===== config.mk =====
export PLATFORM = ihp-sg13g2
export DESIGN_NAME = traffic_phase_scheduler_flat
export DESIGN_NICKNAME = d
export VERILOG_FILES = /design/src/rtl/traffic_phase_scheduler_if.sv /design/src/rtl/traffic_phase_scheduler.sv /design/src/flat_wrapper.sv
export SDC_FILE = /design/constraint.sdc
export NUM_CORES = 1
export LEC_CHECK = 0
export BUFFER_PORTS_ARGS = -buffer_cell sg13g2_buf_1
export CORE_UTILIZATION = 50
export DETAILED_ROUTE_END_ITERATION = 6
export PLACE_DENSITY_LB_ADDON = 0.25
export SYNTH_ARGS = -nofsm -noshare
export SYNTH_HDL_FRONTEND = slang
export SYNTH_SLANG_ARGS = --single-unit

===== constraint.sdc =====
create_clock -name clk -period 2.5 [get_ports clk]
set_input_delay 0.375 -clock clk [delete_from_list [all_inputs] [get_ports clk]]
set_output_delay 0.375 -clock clk [all_outputs]
set_load 0.02 [all_outputs]

===== src/rtl/traffic_phase_scheduler_if.sv =====
// Request/emergency inputs and phase outputs of the intersection scheduler.
// The controller side drives requests; the scheduler drives the lights.
interface traffic_phase_scheduler_if;
    logic [3:0] req;
    logic       emg_valid;
    logic [1:0] emg_dir;
    logic [1:0] traffic_light;
    logic       green;
    logic       yellow;
    logic       all_red;
    logic       emg_active;

    modport master (
        output req, emg_valid, emg_dir,
        input  traffic_light, green, yellow, all_red, emg_active
    );

    modport slave (
        input  req, emg_valid, emg_dir,
        output traffic_light, green, yellow, all_red, emg_active
    );
endinterface


===== src/rtl/traffic_phase_scheduler.sv =====
// Four-way intersection phase sequencer: timed green/yellow/all-red cycle,
// round-robin direction selection and emergency preemption.
module traffic_phase_scheduler #(
    parameter int unsigned GREEN_CYCLES   = 20,
    parameter int unsigned YELLOW_CYCLES  = 4,
    parameter int unsigned ALL_RED_CYCLES = 2,
    parameter int unsigned CNT_W          = 8
) (
    input  logic                       clk,
    input  logic                       rst,
    traffic_phase_scheduler_if.slave   bus
);

    localparam logic [CNT_W-1:0] G_LOAD = CNT_W'(GREEN_CYCLES - 1);
    localparam logic [CNT_W-1:0] Y_LOAD = CNT_W'(YELLOW_CYCLES - 1);
    localparam logic [CNT_W-1:0] R_LOAD = CNT_W'(ALL_RED_CYCLES - 1);

    typedef enum logic [1:0] {
        S_GREEN,
        S_YELLOW,
        S_ALL_RED,
        S_EMG
    } state_t;

    state_t           state;
    state_t           state_n;
    logic [1:0]       dir;
    logic [1:0]       dir_n;
    logic [CNT_W-1:0] cnt;
    logic [CNT_W-1:0] cnt_n;

    logic [1:0]       tl_n;
    logic             green_n;
    logic             yellow_n;
    logic             all_red_n;
    logic             emg_n;

    logic             cnt_zero;
    logic             other_req;
    logic             emg_here;

    // First requester after cur, circularly, cur itself last; cur+1 if none.
    function automatic logic [1:0] pick_dir(
        input logic [1:0] cur,
        input logic [3:0] r
    );
        logic [1:0] pick;
        logic [1:0] idx;
        logic       found;
        pick  = cur + 2'd1;
        found = 1'b0;
        for (int k = 1; k <= 4; k++) begin
            idx = cur + 2'(k);
            if (!found && r[idx]) begin
                pick  = idx;
                found = 1'b1;
            end
        end
        return pick;
    endfunction

    assign cnt_zero  = (cnt == '0);
    assign other_req = |(bus.req & ~(4'b0001 << dir));
    assign emg_here  = bus.emg_valid && (bus.emg_dir == dir);

    always_ff @(posedge clk) begin
        if (rst) begin
            state <= S_ALL_RED;
            dir   <= 2'd3;
            cnt   <= R_LOAD;
        end else begin
            state <= state_n;
            dir   <= dir_n;
            cnt   <= cnt_n;
        end
    end

    always_comb begin
        state_n = state;
        dir_n   = dir;
        cnt_n   = cnt - 1'b1;
        unique case (state)
            S_GREEN: begin
                if (bus.emg_valid) begin
                    if (emg_here) begin
                        state_n = S_EMG;
                        cnt_n   = cnt;
                    end else begin
                        state_n = S_YELLOW;
                        cnt_n   = Y_LOAD;
                    end
                end else if (cnt_zero) begin
                    if (other_req) begin
                        state_n = S_YELLOW;
                        cnt_n   = Y_LOAD;
                    end else begin
                        cnt_n   = G_LOAD;
                    end
                end
            end
            S_YELLOW: begin
                if (cnt_zero) begin
                    state_n = S_ALL_RED;
                    cnt_n   = R_LOAD;
                end
            end
            S_ALL_RED: begin
                if (cnt_zero) begin
                    if (bus.emg_valid) begin
                        state_n = S_EMG;
                        dir_n   = bus.emg_dir;
                        cnt_n   = cnt;
                    end else begin
                        state_n = S_GREEN;
                        dir_n   = pick_dir(dir, bus.req);
                        cnt_n   = G_LOAD;
                    end
                end
            end
            S_EMG: begin
                cnt_n = cnt;
                if (!emg_here) begin
                    state_n = S_YELLOW;
                    cnt_n   = Y_LOAD;
                end
            end
            default: begin
                state_n = S_ALL_RED;
                cnt_n   = R_LOAD;
            end
        endcase
    end

    // Decoded from the next state so the lights come straight from flops.
    always_comb begin
        tl_n      = dir_n;
        green_n   = (state_n == S_GREEN) || (state_n == S_EMG);
        yellow_n  = (state_n == S_YELLOW);
        all_red_n = (state_n == S_ALL_RED);
        emg_n     = (state_n == S_EMG);
    end

    always_ff @(posedge clk) begin
        if (rst) begin
            bus.traffic_light <= 2'd3;
            bus.green         <= 1'b0;
            bus.yellow        <= 1'b0;
            bus.all_red       <= 1'b1;
            bus.emg_active    <= 1'b0;
        end else begin
            bus.traffic_light <= tl_n;
            bus.green         <= green_n;
            bus.yellow        <= yellow_n;
            bus.all_red       <= all_red_n;
            bus.emg_active    <= emg_n;
        end
    end

endmodule


===== src/flat_wrapper.sv =====
// flat-port wrapper written by rule: the top's interface ports become plain ports
module traffic_phase_scheduler_flat 
#(
    parameter int unsigned GREEN_CYCLES   = 20,
    parameter int unsigned YELLOW_CYCLES  = 4,
    parameter int unsigned ALL_RED_CYCLES = 2,
    parameter int unsigned CNT_W          = 8
)
  (clk, rst, bus_req, bus_emg_valid, bus_emg_dir, bus_traffic_light, bus_green, bus_yellow, bus_all_red, bus_emg_active);
  traffic_phase_scheduler_if bus_i ();
  input  logic clk;
  input  logic rst;
  input wire logic [$bits(bus_i.req)-1:0] bus_req;
  input wire logic [$bits(bus_i.emg_valid)-1:0] bus_emg_valid;
  input wire logic [$bits(bus_i.emg_dir)-1:0] bus_emg_dir;
  output wire logic [$bits(bus_i.traffic_light)-1:0] bus_traffic_light;
  output wire logic [$bits(bus_i.green)-1:0] bus_green;
  output wire logic [$bits(bus_i.yellow)-1:0] bus_yellow;
  output wire logic [$bits(bus_i.all_red)-1:0] bus_all_red;
  output wire logic [$bits(bus_i.emg_active)-1:0] bus_emg_active;
  assign bus_i.req = bus_req;
  assign bus_i.emg_valid = bus_emg_valid;
  assign bus_i.emg_dir = bus_emg_dir;
  assign bus_traffic_light = bus_i.traffic_light;
  assign bus_green = bus_i.green;
  assign bus_yellow = bus_i.yellow;
  assign bus_all_red = bus_i.all_red;
  assign bus_emg_active = bus_i.emg_active;
  traffic_phase_scheduler #(.GREEN_CYCLES(GREEN_CYCLES), .YELLOW_CYCLES(YELLOW_CYCLES), .ALL_RED_CYCLES(ALL_RED_CYCLES), .CNT_W(CNT_W)) u_core (.clk(clk), .rst(rst), .bus(bus_i));
endmodule

==> results of run 1 <==
## logic make-up after synthesis
kind of cell	Yosys count
simple gates	64
compound gates	37
buf+inv	17
flops	16
mux	6
xor+xnor	3
other cells	1
## cell usage in the layout (no fill, tap or decap), drive strengths merged, types with 5 or more instances in the layout
cell type | netlist | routed
a21oi | 12 | 12
a221oi | 7 | 7
buf | 7 | 26
dfrbpq | 16 | 16
inv | 10 | 10
mux2 | 5 | 5
nand2 | 13 | 13
nand2b | 11 | 11
nor2 | 12 | 12
nor2b | 5 | 5
nor4 | 6 | 6
o21ai | 15 | 15
tiehi | 1 | 16
## worst register-to-register path: cells and delay by family (launching register included)
kind            cells  stage delay, ns
buf+inv             1            0.19
flops               1            0.22
compound gates      1            0.04
simple gates        3            0.56
mux                 2            0.30
## where the power goes
| part | switching (uW) | internal (uW) |
|---|---|---|
| logic | 271 | 213 |
| registers | 36.4 | 446 |
| clock network | 51.8 | 39.4 |
| total | 359 | 699 |
## registers in the layout, summed over array words and instances (netlist names)
| signal | count |
|---|---|
| u_core.bus.emg_active | 1 |
| u_core.state | 2 |
| u_core.bus.yellow | 1 |
| u_core.cnt | 8 |
| u_core.bus.green | 1 |
| u_core.bus.traffic_light | 2 |
| u_core.bus.all_red | 1 |
## metal layers
metal	vias up	wire, um	GRT usage, %
Metal3	35	1470	7.61
Metal1	567	-	-
Metal4	0	212	0.498
Metal2	464	1710	14.4
Metal5	-	0	0
## layout make-up
type | instances | share of cell area, %
inverter | 10 | 2.43
multi-input combinational | 110 | 50.2
clock buffer | 5 | 1.96
tie | 16 | 5.01
sequential | 16 | 33.8
timing repair buffer | 21 | 6.58
## path summary, 6_finish.rpt
path,from,slack [ns],cells after the start,to
worst min-delay path,u_core.cnt[7]$_SDFFE_PP0P_,0.31,2,u_core.cnt[7]$_SDFFE_PP0P_
worst min register to register,u_core.cnt[7]$_SDFFE_PP0P_,0.31,2,u_core.cnt[7]$_SDFFE_PP0P_
worst max-delay path,u_core.cnt[1]$_SDFFE_PP0P_,1.08,7,u_core.cnt[0]$_SDFFE_PP1P_
worst max register to register,u_core.cnt[1]$_SDFFE_PP0P_,1.08,7,u_core.cnt[0]$_SDFFE_PP1P_
## through the flow
stage	total power, uW	area (um^2)
after floorplan	904	2230
after global placement	952	2270
after detailed placement	965	2270
after CTS	1060	2320
after global routing	1140	2320
final	1060	2320
==> qor_table.md, run 1 <==
| Group | Metric | Value |
| --- | --- | --- |
| synthesis | Count of synthesis-stage warnings from yosys | 1 |
| finish | Non-filler cells, final | 178 |
| place | Setup slack at placement | 1.02 ns |
| synthesis | Dominant combinational cell family by area after synthesis | simple AND/OR/NAND/NOR gates |
| worst hold path | Tightest Hold Check Type | register to register |
| synthesis | Dominant synthesized flop cell | dfrbpq_1 |
| timing | Least setup slack across all paths after layout | 1.08 ns |
| clocking | Clock Sinks | 16 |
| synthesis | Number of instances in the synthesized netlist | 144 |
| global routing | Global-route wire length before repair | 5830 um |
| timing | RSZ-0062 raised after global routing | no |
| synthesis | Cell type with the largest total area after synthesis | dfrbpq_1 |
| critical path | Family of cells with the greatest summed delay on the critical path | simple AND/OR/NAND/NOR gates |
| drt | Drt total wl | 3400 um |
| place | Dpl cells | 173 |
| drt | Vias/cell | 5.99 |
| critical path | Startpoint kind of the worst setup timing path | register |
| power | Power per cell area | 457 mW/mm^2 |
| drt | Number of iterations in the first detailed-routing pass | 4 |
| clocking | Hold bufs inserted after CTS | 0 |
| timing | Number of hold violations in the final report | 0 |
| place | Half-perimeter wire length after detailed placement | 2730 um |
| place | Number of buffers added on ports | 14 |
| die | Die boundary height | 100 um |
| die | Chip Width | 100 um |
| critical path | Stage delay of the slowest cell on the critical path | 0.22 ns |
| die | N_taps | 0 |
| power | VDD IR-drop max | 2.22 mV |
| outcome | Outcome | completed |
| global routing | Gr usage total | 5.39% |
| clocking | Clock H-tree levels | 2 |
| timing | Minimum clock period | 1.42 ns |
| synthesis | Multiplexer area fraction after synthesis | 6.24% |
| place | Last weighted congestion value of the routability-driven placer | 0.522 |
| critical path | Kind of capture point of the worst setup path | register |
| critical path | Worst path buffer plus inverter count | 1 |
| finish | Area added between synthesis and finish | 9.15% |
| timing | Number of max-fanout violations in the final report | 0 |
| timing | Peak Freq | 0.703 GHz |
| global routing | Final global-route overflow total | 0 |
| drt | Routed via count | 1,066 |
| finish | Layout Utilization | 59.1% |
| clocking | Deepest clock path buffer count | 2 |
| clocking | Post-CTS sizing | 0 |
| drt | Residual DRC | 0 |
| drt | Number of design-rule violations left by the first detailed-router iteration | 109 |
| run | Max-cap violation count | 0 |
| synthesis | Leading post-synthesis cells by cell area | dfrbpq_1, o21ai_1, a221oi_1 |
| finish | N_diodes | 0 |
| synthesis | Mapped cell area | 0.00212 mm^2 |
| clocking | Cts bufs inserted | 5 |
| drt | DRT antenna net count | 0 |
| clocking | Clk slew on worst S/H paths | 0.04 ns |
| synthesis | List of most frequent post-synthesis cells | dfrbpq_1, o21ai_1, nand2_1 |
| synthesis | Synth top area share | 36.9% |
| die | Core outline area | 0.00392 mm^2 |
| timing | Setup Total Neg Slack | 0 ns |
| die | Initial Utilization | 54.2% |
| timing | Final setup violating endpoints | 0 |
| critical path | Largest fanout of any net on the critical path | 8 |
| drt | Post-DR wirelength/cell | 19.1 um |
| clocking | Clock tree from TritonCTS | built |
| finish | Total area of multi-input combinational cells | 0.00116 mm^2 |
| timing | Transition at the pin with the smallest max-transition slack | 0.242 ns |
| critical path | Category of the most critical setup path | register to register |
| die | Boundary Pins | 15 |
| clocking | Post-CTS setup buffer count | 0 |
| timing | Final-layout worst hold slack | 0.308 ns |
| synthesis | Flops & latches, synth | 16 |
| synthesis | Share of synthesized cell area in and, or, nand and nor gates | 28.2% |
| die | Number of standard-cell rows in the floorplan | 16 |
| timing | Worst Clk Skew | 0.00602 ns |
| global routing | Via count of the first global-routing pass | 1,062 |
| finish | Final layout net count | 189 |
| finish | Fillers | 238 |
| global routing | Maximum number of pins on one net before global-route repair | 9 |
| critical path | Critical path, cell by cell | nor3_2 > nand3_1 > buf_1 > mux2_2 > a21oi_2 > or3_1 > mux2_1 |
| synthesis | Portion of the post-synthesis area used by sequential elements | 36.9% |
| finish | Combined flip-flop and latch cell area | 784 um^2 |
| critical path | Arrival @ worst endpoint | 1.49 ns |
| synthesis | Synthesized area per cell | 14.7 um^2 |
| timing | Share of the clock period used by the worst path after layout | 56.9% |
| synthesis | Dominant cell by count in the synthesized netlist | dfrbpq_1 |
| die | Overall die area | 0.0100 mm^2 |
| global routing | Number of antenna violations at the first check in global routing | 0 |
| synthesis | Share of the synthesized area in compound gates (AO/OA/AOI/OAI) | 18.3% |
| synthesis | Parity-gate share of the synthesized area counting xor and xnor cells | 2.05% |
| timing | Max-slew violation total from the final report | 0 |
| timing | Worst slew margin relative to its limit | 90.4% |
| synthesis | Yosys cell types | 32 |
| critical path | Critical-path top delay cell | dfrbpq_1 |
| power | Static Leak | 0.104 uW |
| critical path | Data required time of the worst path | 2.57 ns |
| finish | Fraction of final layout cells with drive strength greater than 1 | 7.87% |
| clocking | Clock latency of the later-clocked register in the worst-skew pair | 0.19 ns |
| clocking | Clock root buffer master | buf_2 |
(Power assumes the default switching activity.)
==> run 2: changes to the inputs <==
Clock period 2.5 ns to 1.2 ns, I/O delays scaled along.
==> run 2 against run 1 <==
Largest power group unchanged. Critical path depth grew 1. Clock skew up 0.0026 ns. Via count increased by 12%. Fmax grew 15%. Worst hold slack got worse by 0.14 ns. Die area stayed put. The flow now finishes with violations (negative setup slack). Critical path type unchanged. Worst setup slack got worse by 1.1 ns. Non-clock buffer count grew 23. Largest cell class unchanged. Utilization is 7.0 points higher.
==> qor_table.md, run 2 (synthesis results as in run 1) <==
| Group | Metric | Value | Change |
| --- | --- | --- | --- |
| outcome | Outcome | complete, but fails checks |  |
| outcome | Failing checks | negative setup slack |  |
| power | Power per cell area | 957 mW/mm^2 | +110% |
| critical path | Category of the most critical setup path | register to register |  |
| drt | Post-route Metal2 wirelength | 2130 um | +24% |
| timing | Number of hold violations in the final report | 0 | unchanged |
| critical path | Critical-path top delay cell | dfrbpq_2 |  |
| global routing | Via count of the first global-routing pass | 1,198 | +13% |
| finish | Largest registers | u_core.cnt x8, u_core.bus.traffic_light x2, u_core.state x2 |  |
| timing | Share of the clock period used by the worst path after layout | 104% | +47 points |
| finish | Fillers | 200 | -16% |
| run | Max-cap violation count | 0 | unchanged |
| timing | Final setup violating endpoints | 3 | +3 |
| timing | Transition at the pin with the smallest max-transition slack | 0.234 ns | -0.00781 ns |
| die | Core outline area | 0.00392 mm^2 | unchanged |
| critical path | Number of logic stages on the critical path including buffering | 8 | +1 |
| die | Boundary Pins | 15 | unchanged |
| finish | Register with the highest flop count | u_core.cnt |  |
| place | Setup slack at placement | -0.0299 ns | -1.05 ns |
| critical path | Reg2Reg Depth | 8 | +1 |
| worst hold path | Tightest Hold Check Type | primary input to register |  |
| clocking | Clk slew on worst S/H paths | 0.06 ns | +0.02 ns |
| die | Die boundary height | 100 um | unchanged |
| critical path | Setup slack on the worst flop-to-flop path | -0.04 ns | -1.12 ns |
| finish | Fraction of final layout cells with drive strength greater than 1 | 15.2% | +7.3 points |
| die | Chip Width | 100 um | unchanged |
| global routing | Final global-route overflow total | 0 | unchanged |
| critical path | Startpoint kind of the worst setup timing path | register |  |
| finish | N_diodes | 0 | unchanged |
| global routing | Global-route wire length before repair | 6600 um | +13% |
| timing | Worst slew margin relative to its limit | 90.7% | +0.31 points |
| place | Number of buffers added on ports | 14 | unchanged |
| critical path | Worst Setup EP | u_core.cnt[0]$_SDFFE_PP1P_ |  |
| critical path | Stage delay of the slowest cell on the critical path | 0.22 ns | about the same |
| place | Half-perimeter wire length after detailed placement | 3140 um | +15% |
| drt | DRT antenna net count | 0 | unchanged |
| drt | Routed via count | 1,193 | +12% |
| clocking | Clock Sinks | 16 | unchanged |
| clocking | Clock H-tree levels | 2 | unchanged |
| clocking | Cts bufs inserted | 5 | unchanged |
| finish | Most common cell after layout, fill and taps aside | buf_1 |  |
| timing | Setup Total Neg Slack | -0.0646 ns | -0.0646 ns |
| critical path | Family of cells with the greatest summed delay on the critical path | simple AND/OR/NAND/NOR gates |  |
| die | Number of standard-cell rows in the floorplan | 16 | unchanged |
| finish | Area added between synthesis and finish | 22.1% |  |
| power | VDD IR-drop max | 10.9 mV | +390% |
| timing | Number of max-fanout violations in the final report | 0 | unchanged |
| global routing | Gr usage total | 6.04% | +0.65 points |
| critical path | Largest fanout of any net on the critical path | 3 | -5 |
| die | Initial Utilization | 54.2% | unchanged |
| global routing | Maximum number of pins on one net before global-route repair | 9 | unchanged |
| critical path | Kind of capture point of the worst setup path | register |  |
| finish | Final layout net count | 212 | +12% |
| timing | Worst Clk Skew | 0.00860 ns | +0.00257 ns |
| timing | Peak Freq | 0.805 GHz | +15% |
| drt | Vias/cell | 5.85 | -2.3% |
| critical path | Arrival @ worst endpoint | 1.32 ns | -0.17 ns |
| clocking | Clock latency of the later-clocked register in the worst-skew pair | 0.19 ns | about the same |
| timing | Max-slew violation total from the final report | 0 | unchanged |
| critical path | Data required time of the worst path | 1.28 ns | -1.29 ns |
| clocking | Clock root buffer master | buf_2 |  |
| drt | Post-DR wirelength/cell | 19.6 um | +2.7% |
| critical path | Worst path buffer plus inverter count | 2 | +1 |
| finish | Non-filler cells, final | 204 | +15% |
| finish | Commonest cells after routing, fill and taps aside | buf_1, tiehi, o21ai_1, dfrbpq_1 |  |
| place | Dpl cells | 190 | +9.8% |
| power | Static Leak | 0.0966 uW | -7.5% |
| drt | Drt total wl | 4000 um | +18% |
| timing | RSZ-0062 raised after global routing | yes |  |
| critical path | Critical path, cell by cell | buf_8 > mux2_1 > nor4_2 > nor4_2 > buf_1 > a221oi_1 > or3_1 > mux2_1 |  |
| global routing | Number of antenna violations at the first check in global routing | 0 | unchanged |
| place | Last weighted congestion value of the routability-driven placer | 0.502 | -3.9% |
| clocking | Clock tree from TritonCTS | built |  |
| timing | Minimum clock period | 1.24 ns | -0.181 ns |
| drt | Number of design-rule violations left by the first detailed-router iteration | 149 | +37% |
| timing | Least setup slack across all paths after layout | -0.0422 ns | -1.12 ns |
| clocking | Deepest clock path buffer count | 2 | unchanged |
| die | Overall die area | 0.0100 mm^2 | unchanged |
| finish | Finished Cell Area | 0.00259 mm^2 | +12% |
| drt | Total length of routed Metal4 wires | 308 um | +45% |
| drt | Residual DRC | 0 | unchanged |
| die | N_taps | 0 | unchanged |
| critical path | Startpoint of the worst register-to-register path | u_core.bus.traffic_light[1]$_SDFFE_PP1P_ |  |
| critical path | Startpoint of the most critical setup path | u_core.bus.traffic_light[1]$_SDFFE_PP1P_ |  |
| finish | Flip-flop count of the largest register, all copies and words added | 8 | unchanged |
| drt | Metal3 Routed Length | 1560 um | +6.3% |
| place | Cell area after placement | 0.00240 mm^2 | +5.8% |
| critical path | Reg-to-Reg End | u_core.cnt[0]$_SDFFE_PP1P_ |  |
| drt | Number of iterations in the first detailed-routing pass | 4 | unchanged |
## run 2: what timing repair did
item,4_1_cts,5_1_grt
hold buffers,0,0
setup endpoints to repair,3,13
setup buffers,5,2
endpoints found under the hold margin,0,0
pin swaps,2,15
gates resized for setup,2,13
## run 2: worst reg2reg max path, stage delays in order (launching register included)
cell and delay, ns:
dfrbpq_2 0.22, buf_8 0.08, mux2_1 0.16, nor4_2 0.13
nor4_2 0.09, buf_1 0.09, a221oi_1 0.14, or3_1 0.13
mux2_1 0.10
## run 2: final cells by class
| class | count | area [um^2] | area share, % |
|---|---|---|---|
| flip-flops and latches | 16 | 789 | 30.5 |
| tie cells | 16 | 116 | 4.48 |
| multi-input cells | 110 | 1200 | 46.5 |
| clock buffers | 8 | 67.1 | 2.59 |
| repair buffers | 44 | 357 | 13.8 |
| inverters | 10 | 56.2 | 2.17 |
## run 2: worst min-delay path by stage
stage                                    start                          to  cells past startpoint
finish                                     rst  u_core.cnt[7]$_SDFFE_PP0P_                      2
CTS                                        rst  u_core.cnt[7]$_SDFFE_PP0P_                      2
detailed placement  u_core.cnt[7]$_SDFFE_PP0P_  u_core.cnt[7]$_SDFFE_PP0P_                      2
global route                               rst  u_core.cnt[7]$_SDFFE_PP0P_                      2
global placement    u_core.cnt[7]$_SDFFE_PP0P_  u_core.cnt[7]$_SDFFE_PP0P_                      2
floorplan           u_core.cnt[7]$_SDFFE_PP0P_  u_core.cnt[7]$_SDFFE_PP0P_                      2
## run 2: power breakdown
| part | switching [uW] | internal [uW] | total (uW) |
|---|---|---|---|
| Sequential | 85.2 | 935 | 1020 |
| Combinational | 646 | 578 | 1220 |
| Clock | 125 | 110 | 235 |
| Total | 857 | 1620 | 2480 |
## run 2: per-layer routing
| layer | up-vias | track usage [%] | part of all wire, % |
|---|---|---|---|
| Metal1 | 620 | - | - |
| Metal2 | 523 | 16.6 | 53 |
| Metal3 | 50 | 8.25 | 39 |
| Metal4 | 0 | 0.448 | 7.7 |
| Metal5 | - | 0 | 0 |
## run 2: metrics by stage
stage | total power [uW] | utilization [%] | hold slack [ns]
5_1_grt | 2650 | 66.1 | 0.164
4_1_cts | 2390 | 64.1 | 0.165
3_3_place_gp | 2070 | 61.3 | 0.290
6_report | 2480 | 66.1 | 0.167
3_5_place_dp | 2110 | 61.3 | 0.295
2_1_floorplan | 1880 | - | 0.270
==> run 3: changes to the inputs <==
Settings changed: CELL_PAD_IN_SITES_DETAIL_PLACEMENT from default to 1, CELL_PAD_IN_SITES_GLOBAL_PLACEMENT from default to 2, CORE_UTILIZATION 50 to 34.
==> run 3 against run 2 <==
The run still ends with negative setup slack unresolved. Sequential cell count unchanged. Utilization fell by 21 points. Fmax up 2.9%. Clock skew up 0.00055 ns. Critical endpoint unchanged. Highest routed layer unchanged.
==> qor_table.md, run 3 (synthesis results as in run 1) <==
| Group | Metric | Value | Change |
| --- | --- | --- | --- |
| outcome | Outcome | complete, but fails checks |  |
| outcome | Failing checks | negative setup slack |  |
| place | Setup slack at placement | -0.0550 ns | -0.0251 ns |
| power | Static Leak | 0.192 uW | +99% |
| die | Chip Width | 114 um | +14% |
| global routing | Final global-route overflow total | 0 | unchanged |
| power | VDD IR-drop max | 3.71 mV | -66% |
| clocking | Clock latency of the later-clocked register in the worst-skew pair | 0.19 ns | about the same |
| global routing | Gr usage total | 4.86% | -1.2 points |
| timing | Worst slew margin relative to its limit | 91.0% | +0.37 points |
| drt | Post-route Metal2 wirelength | 2630 um | +24% |
| drt | Post-DR wirelength/cell | 21.2 um | +8.1% |
| clocking | Deepest clock path buffer count | 2 | unchanged |
| place | Number of buffers added on ports | 14 | unchanged |
| power | Power share of the clock group | 12.2% | +2.7 points |
| clocking | Clock Sinks | 16 | unchanged |
| finish | Layout Utilization | 45.2% | -21 points |
| die | Number of standard-cell rows in the floorplan | 20 | +4 |
| die | N_taps | 0 | unchanged |
| critical path | Category of the most critical setup path | register to register |  |
| drt | Number of iterations in the first detailed-routing pass | 4 | unchanged |
| clocking | Clk slew on worst S/H paths | 0.04 ns | -0.02 ns |
| die | Overall die area | 0.0130 mm^2 | +30% |
| drt | Residual DRC | 0 | unchanged |
| power | Power per cell area | 981 mW/mm^2 | +2.5% |
| power | Switching share of power | 34.6% | about the same |
| critical path | Stage delay of the slowest cell on the critical path | 0.19 ns | -0.03 ns |
| power | Net switching power of the design | 911 uW | +6.4% |
| place | Half-perimeter wire length after detailed placement | 3500 um | +12% |
| drt | Drt total wl | 4470 um | +12% |
| timing | Transition at the pin with the smallest max-transition slack | 0.225 ns | -0.00933 ns |
| die | Initial Utilization | 35.7% | -18 points |
| finish | N_diodes | 0 | unchanged |
| drt | Metal3 Routed Length | 1800 um | +15% |
| run | Max-cap violation count | 0 | unchanged |
| finish | Commonest cells after routing, fill and taps aside | buf_1, tiehi, o21ai_1, nand2_1 |  |
| finish | Flip-flop count of the largest register, all copies and words added | 8 | unchanged |
| clocking | Cts bufs inserted | 5 | unchanged |
| drt | Number of design-rule violations left by the first detailed-router iteration | 59 | -60% |
| clocking | Clock root buffer master | buf_4 |  |
| finish | Most common cell after layout, fill and taps aside | buf_1 |  |
| timing | Number of max-fanout violations in the final report | 0 | unchanged |
| place | Dpl cells | 196 | +3.2% |
| finish | Largest registers | u_core.cnt x8, u_core.bus.traffic_light x2, u_core.state x2 |  |
| drt | Total length of routed Metal4 wires | 48 um | -84% |
| critical path | Startpoint kind of the worst setup timing path | register |  |
| global routing | Global-route wire length before repair | 7050 um | +6.9% |
| critical path | Arrival @ worst endpoint | 1.28 ns | -0.04 ns |
| critical path | Critical path, cell by cell | nor3_2 > nand3_1 > buf_4 > nor4_2 > a221oi_1 > or3_1 > mux2_1 |  |
| finish | Fillers | 461 | +130% |
| die | Core outline area | 0.00595 mm^2 | +52% |
| critical path | Critical-path top delay cell | dfrbpq_2 |  |
| timing | Number of hold violations in the final report | 0 | unchanged |
| place | Last weighted congestion value of the routability-driven placer | 0.439 | -13% |
| power | Internal Dissipation | 1720 uW | +6.3% |
| finish | Fraction of final layout cells with drive strength greater than 1 | 16.6% | +1.4 points |
| timing | Share of the clock period used by the worst path after layout | 101% | -2.9 points |
| critical path | Family of cells with the greatest summed delay on the critical path | simple AND/OR/NAND/NOR gates |  |
| timing | RSZ-0062 raised after global routing | yes |  |
| drt | DRT antenna net count | 0 | unchanged |
| die | Die boundary height | 114 um | +14% |
| critical path | Largest fanout of any net on the critical path | 7 | +4 |
| timing | Worst Clk Skew | 0.00915 ns | +0.000552 ns |
| finish | Register with the highest flop count | u_core.cnt |  |
| clocking | Clock H-tree levels | 2 | unchanged |
| critical path | Setup slack on the worst flop-to-flop path | -0.007 ns | +0.04 ns |
| global routing | Number of antenna violations at the first check in global routing | 0 | unchanged |
| critical path | Kind of capture point of the worst setup path | register |  |
| timing | Max-slew violation total from the final report | 0 | unchanged |
| timing | Final setup violating endpoints | 1 | -2 |
| timing | Final-layout worst hold slack | 0.212 ns | +0.0452 ns |
| timing | Peak Freq | 0.828 GHz | +2.9% |
| drt | Vias/cell | 5.52 | -5.6% |
| global routing | Via count of the first global-routing pass | 1,216 | +1.5% |
| finish | Non-filler cells, final | 211 | +3.4% |
| clocking | Clock tree from TritonCTS | built |  |
| timing | Least setup slack across all paths after layout | -0.00702 ns | +0.0352 ns |
| worst hold path | Tightest Hold Check Type | primary input to register |  |
| die | Boundary Pins | 15 | unchanged |
| clocking | Hold bufs inserted after CTS | 0 | unchanged |
| critical path | Data required time of the worst path | 1.27 ns | about the same |
| finish | Final layout net count | 219 | +3.3% |
| critical path | Worst path buffer plus inverter count | 1 | -1 |
| timing | Setup Total Neg Slack | -0.00702 ns | +0.0576 ns |
| finish | Area added between synthesis and finish | 26.6% |  |
| power | Portion of total power attributed to combinational logic | 48.6% | -0.8 points |
| drt | Routed via count | 1,165 | -2.3% |
| timing | Minimum clock period | 1.21 ns | -0.0352 ns |
| global routing | Maximum number of pins on one net before global-route repair | 9 | unchanged |
| power | Flop pwr share | 39.2% | -1.9 points |
==> run 3: cell types whose count changed in the layout (fill, tap and decap cells not counted), sizes merged <==
cell	change
buf	+7
==> run 3: stage by stage <==
stage | power [uW] | instance area [um^2]
3_5_place_dp | 2170 | 2450
6_report | 2640 | 2690
4_1_cts | 2500 | 2550
3_3_place_gp | 2140 | 2450
5_1_grt | 2810 | 2690
2_1_floorplan | 1880 | 2230
==> run 3: final timing paths <==
| path | from | endpoint | cells after the start |
|---|---|---|---|
| worst max-delay path | u_core.cnt[2]$_SDFFE_PP0P_ | u_core.cnt[0]$_SDFFE_PP1P_ | 7 |
| worst min-delay path | rst | u_core.cnt[7]$_SDFFE_PP0P_ | 2 |
| worst max register to register | u_core.cnt[2]$_SDFFE_PP0P_ | u_core.cnt[0]$_SDFFE_PP1P_ | 7 |
| worst min register to register | u_core.cnt[7]$_SDFFE_PP0P_ | u_core.cnt[7]$_SDFFE_PP0P_ | 2 |
==> run 3: power by group through the flow <==
stage	Sequential (uW)	Combinational [uW]	Clock (uW)
3_3_place_gp	1030	1120	0
4_1_cts	1020	1150	332
3_5_place_dp	1030	1140	0
2_1_floorplan	1030	848	0
5_1_grt	1050	1410	353
6_report	1030	1280	322
==> run 3: what timing repair did <==
item | CTS | global route
gates resized for setup | 0 | 17
setup endpoints to repair | 1 | 13
gates cloned | 0 | 0
setup buffers | 0 | 8
pin swaps | 1 | 9
==> run 3: per-layer routing <==
| layer | vias up | share of wire, % | global-route usage, % |
|---|---|---|---|
| Metal1 | 635 | - | - |
| Metal2 | 517 | 59 | 12.5 |
| Metal3 | 13 | 40 | 7.51 |
| Metal4 | 0 | 1.1 | 0 |
| Metal5 | - | 0 | 0 |
==> run 3: cell type report <==
cell class	count	area [um^2]	share of cell area [%]
inverter	10	58.1	2.16
timing repair buffer	51	397	14.8
multi-input combinational	110	1230	45.7
sequential	16	793	29.5
clock buffer	8	94.3	3.51
tie	16	116	4.32
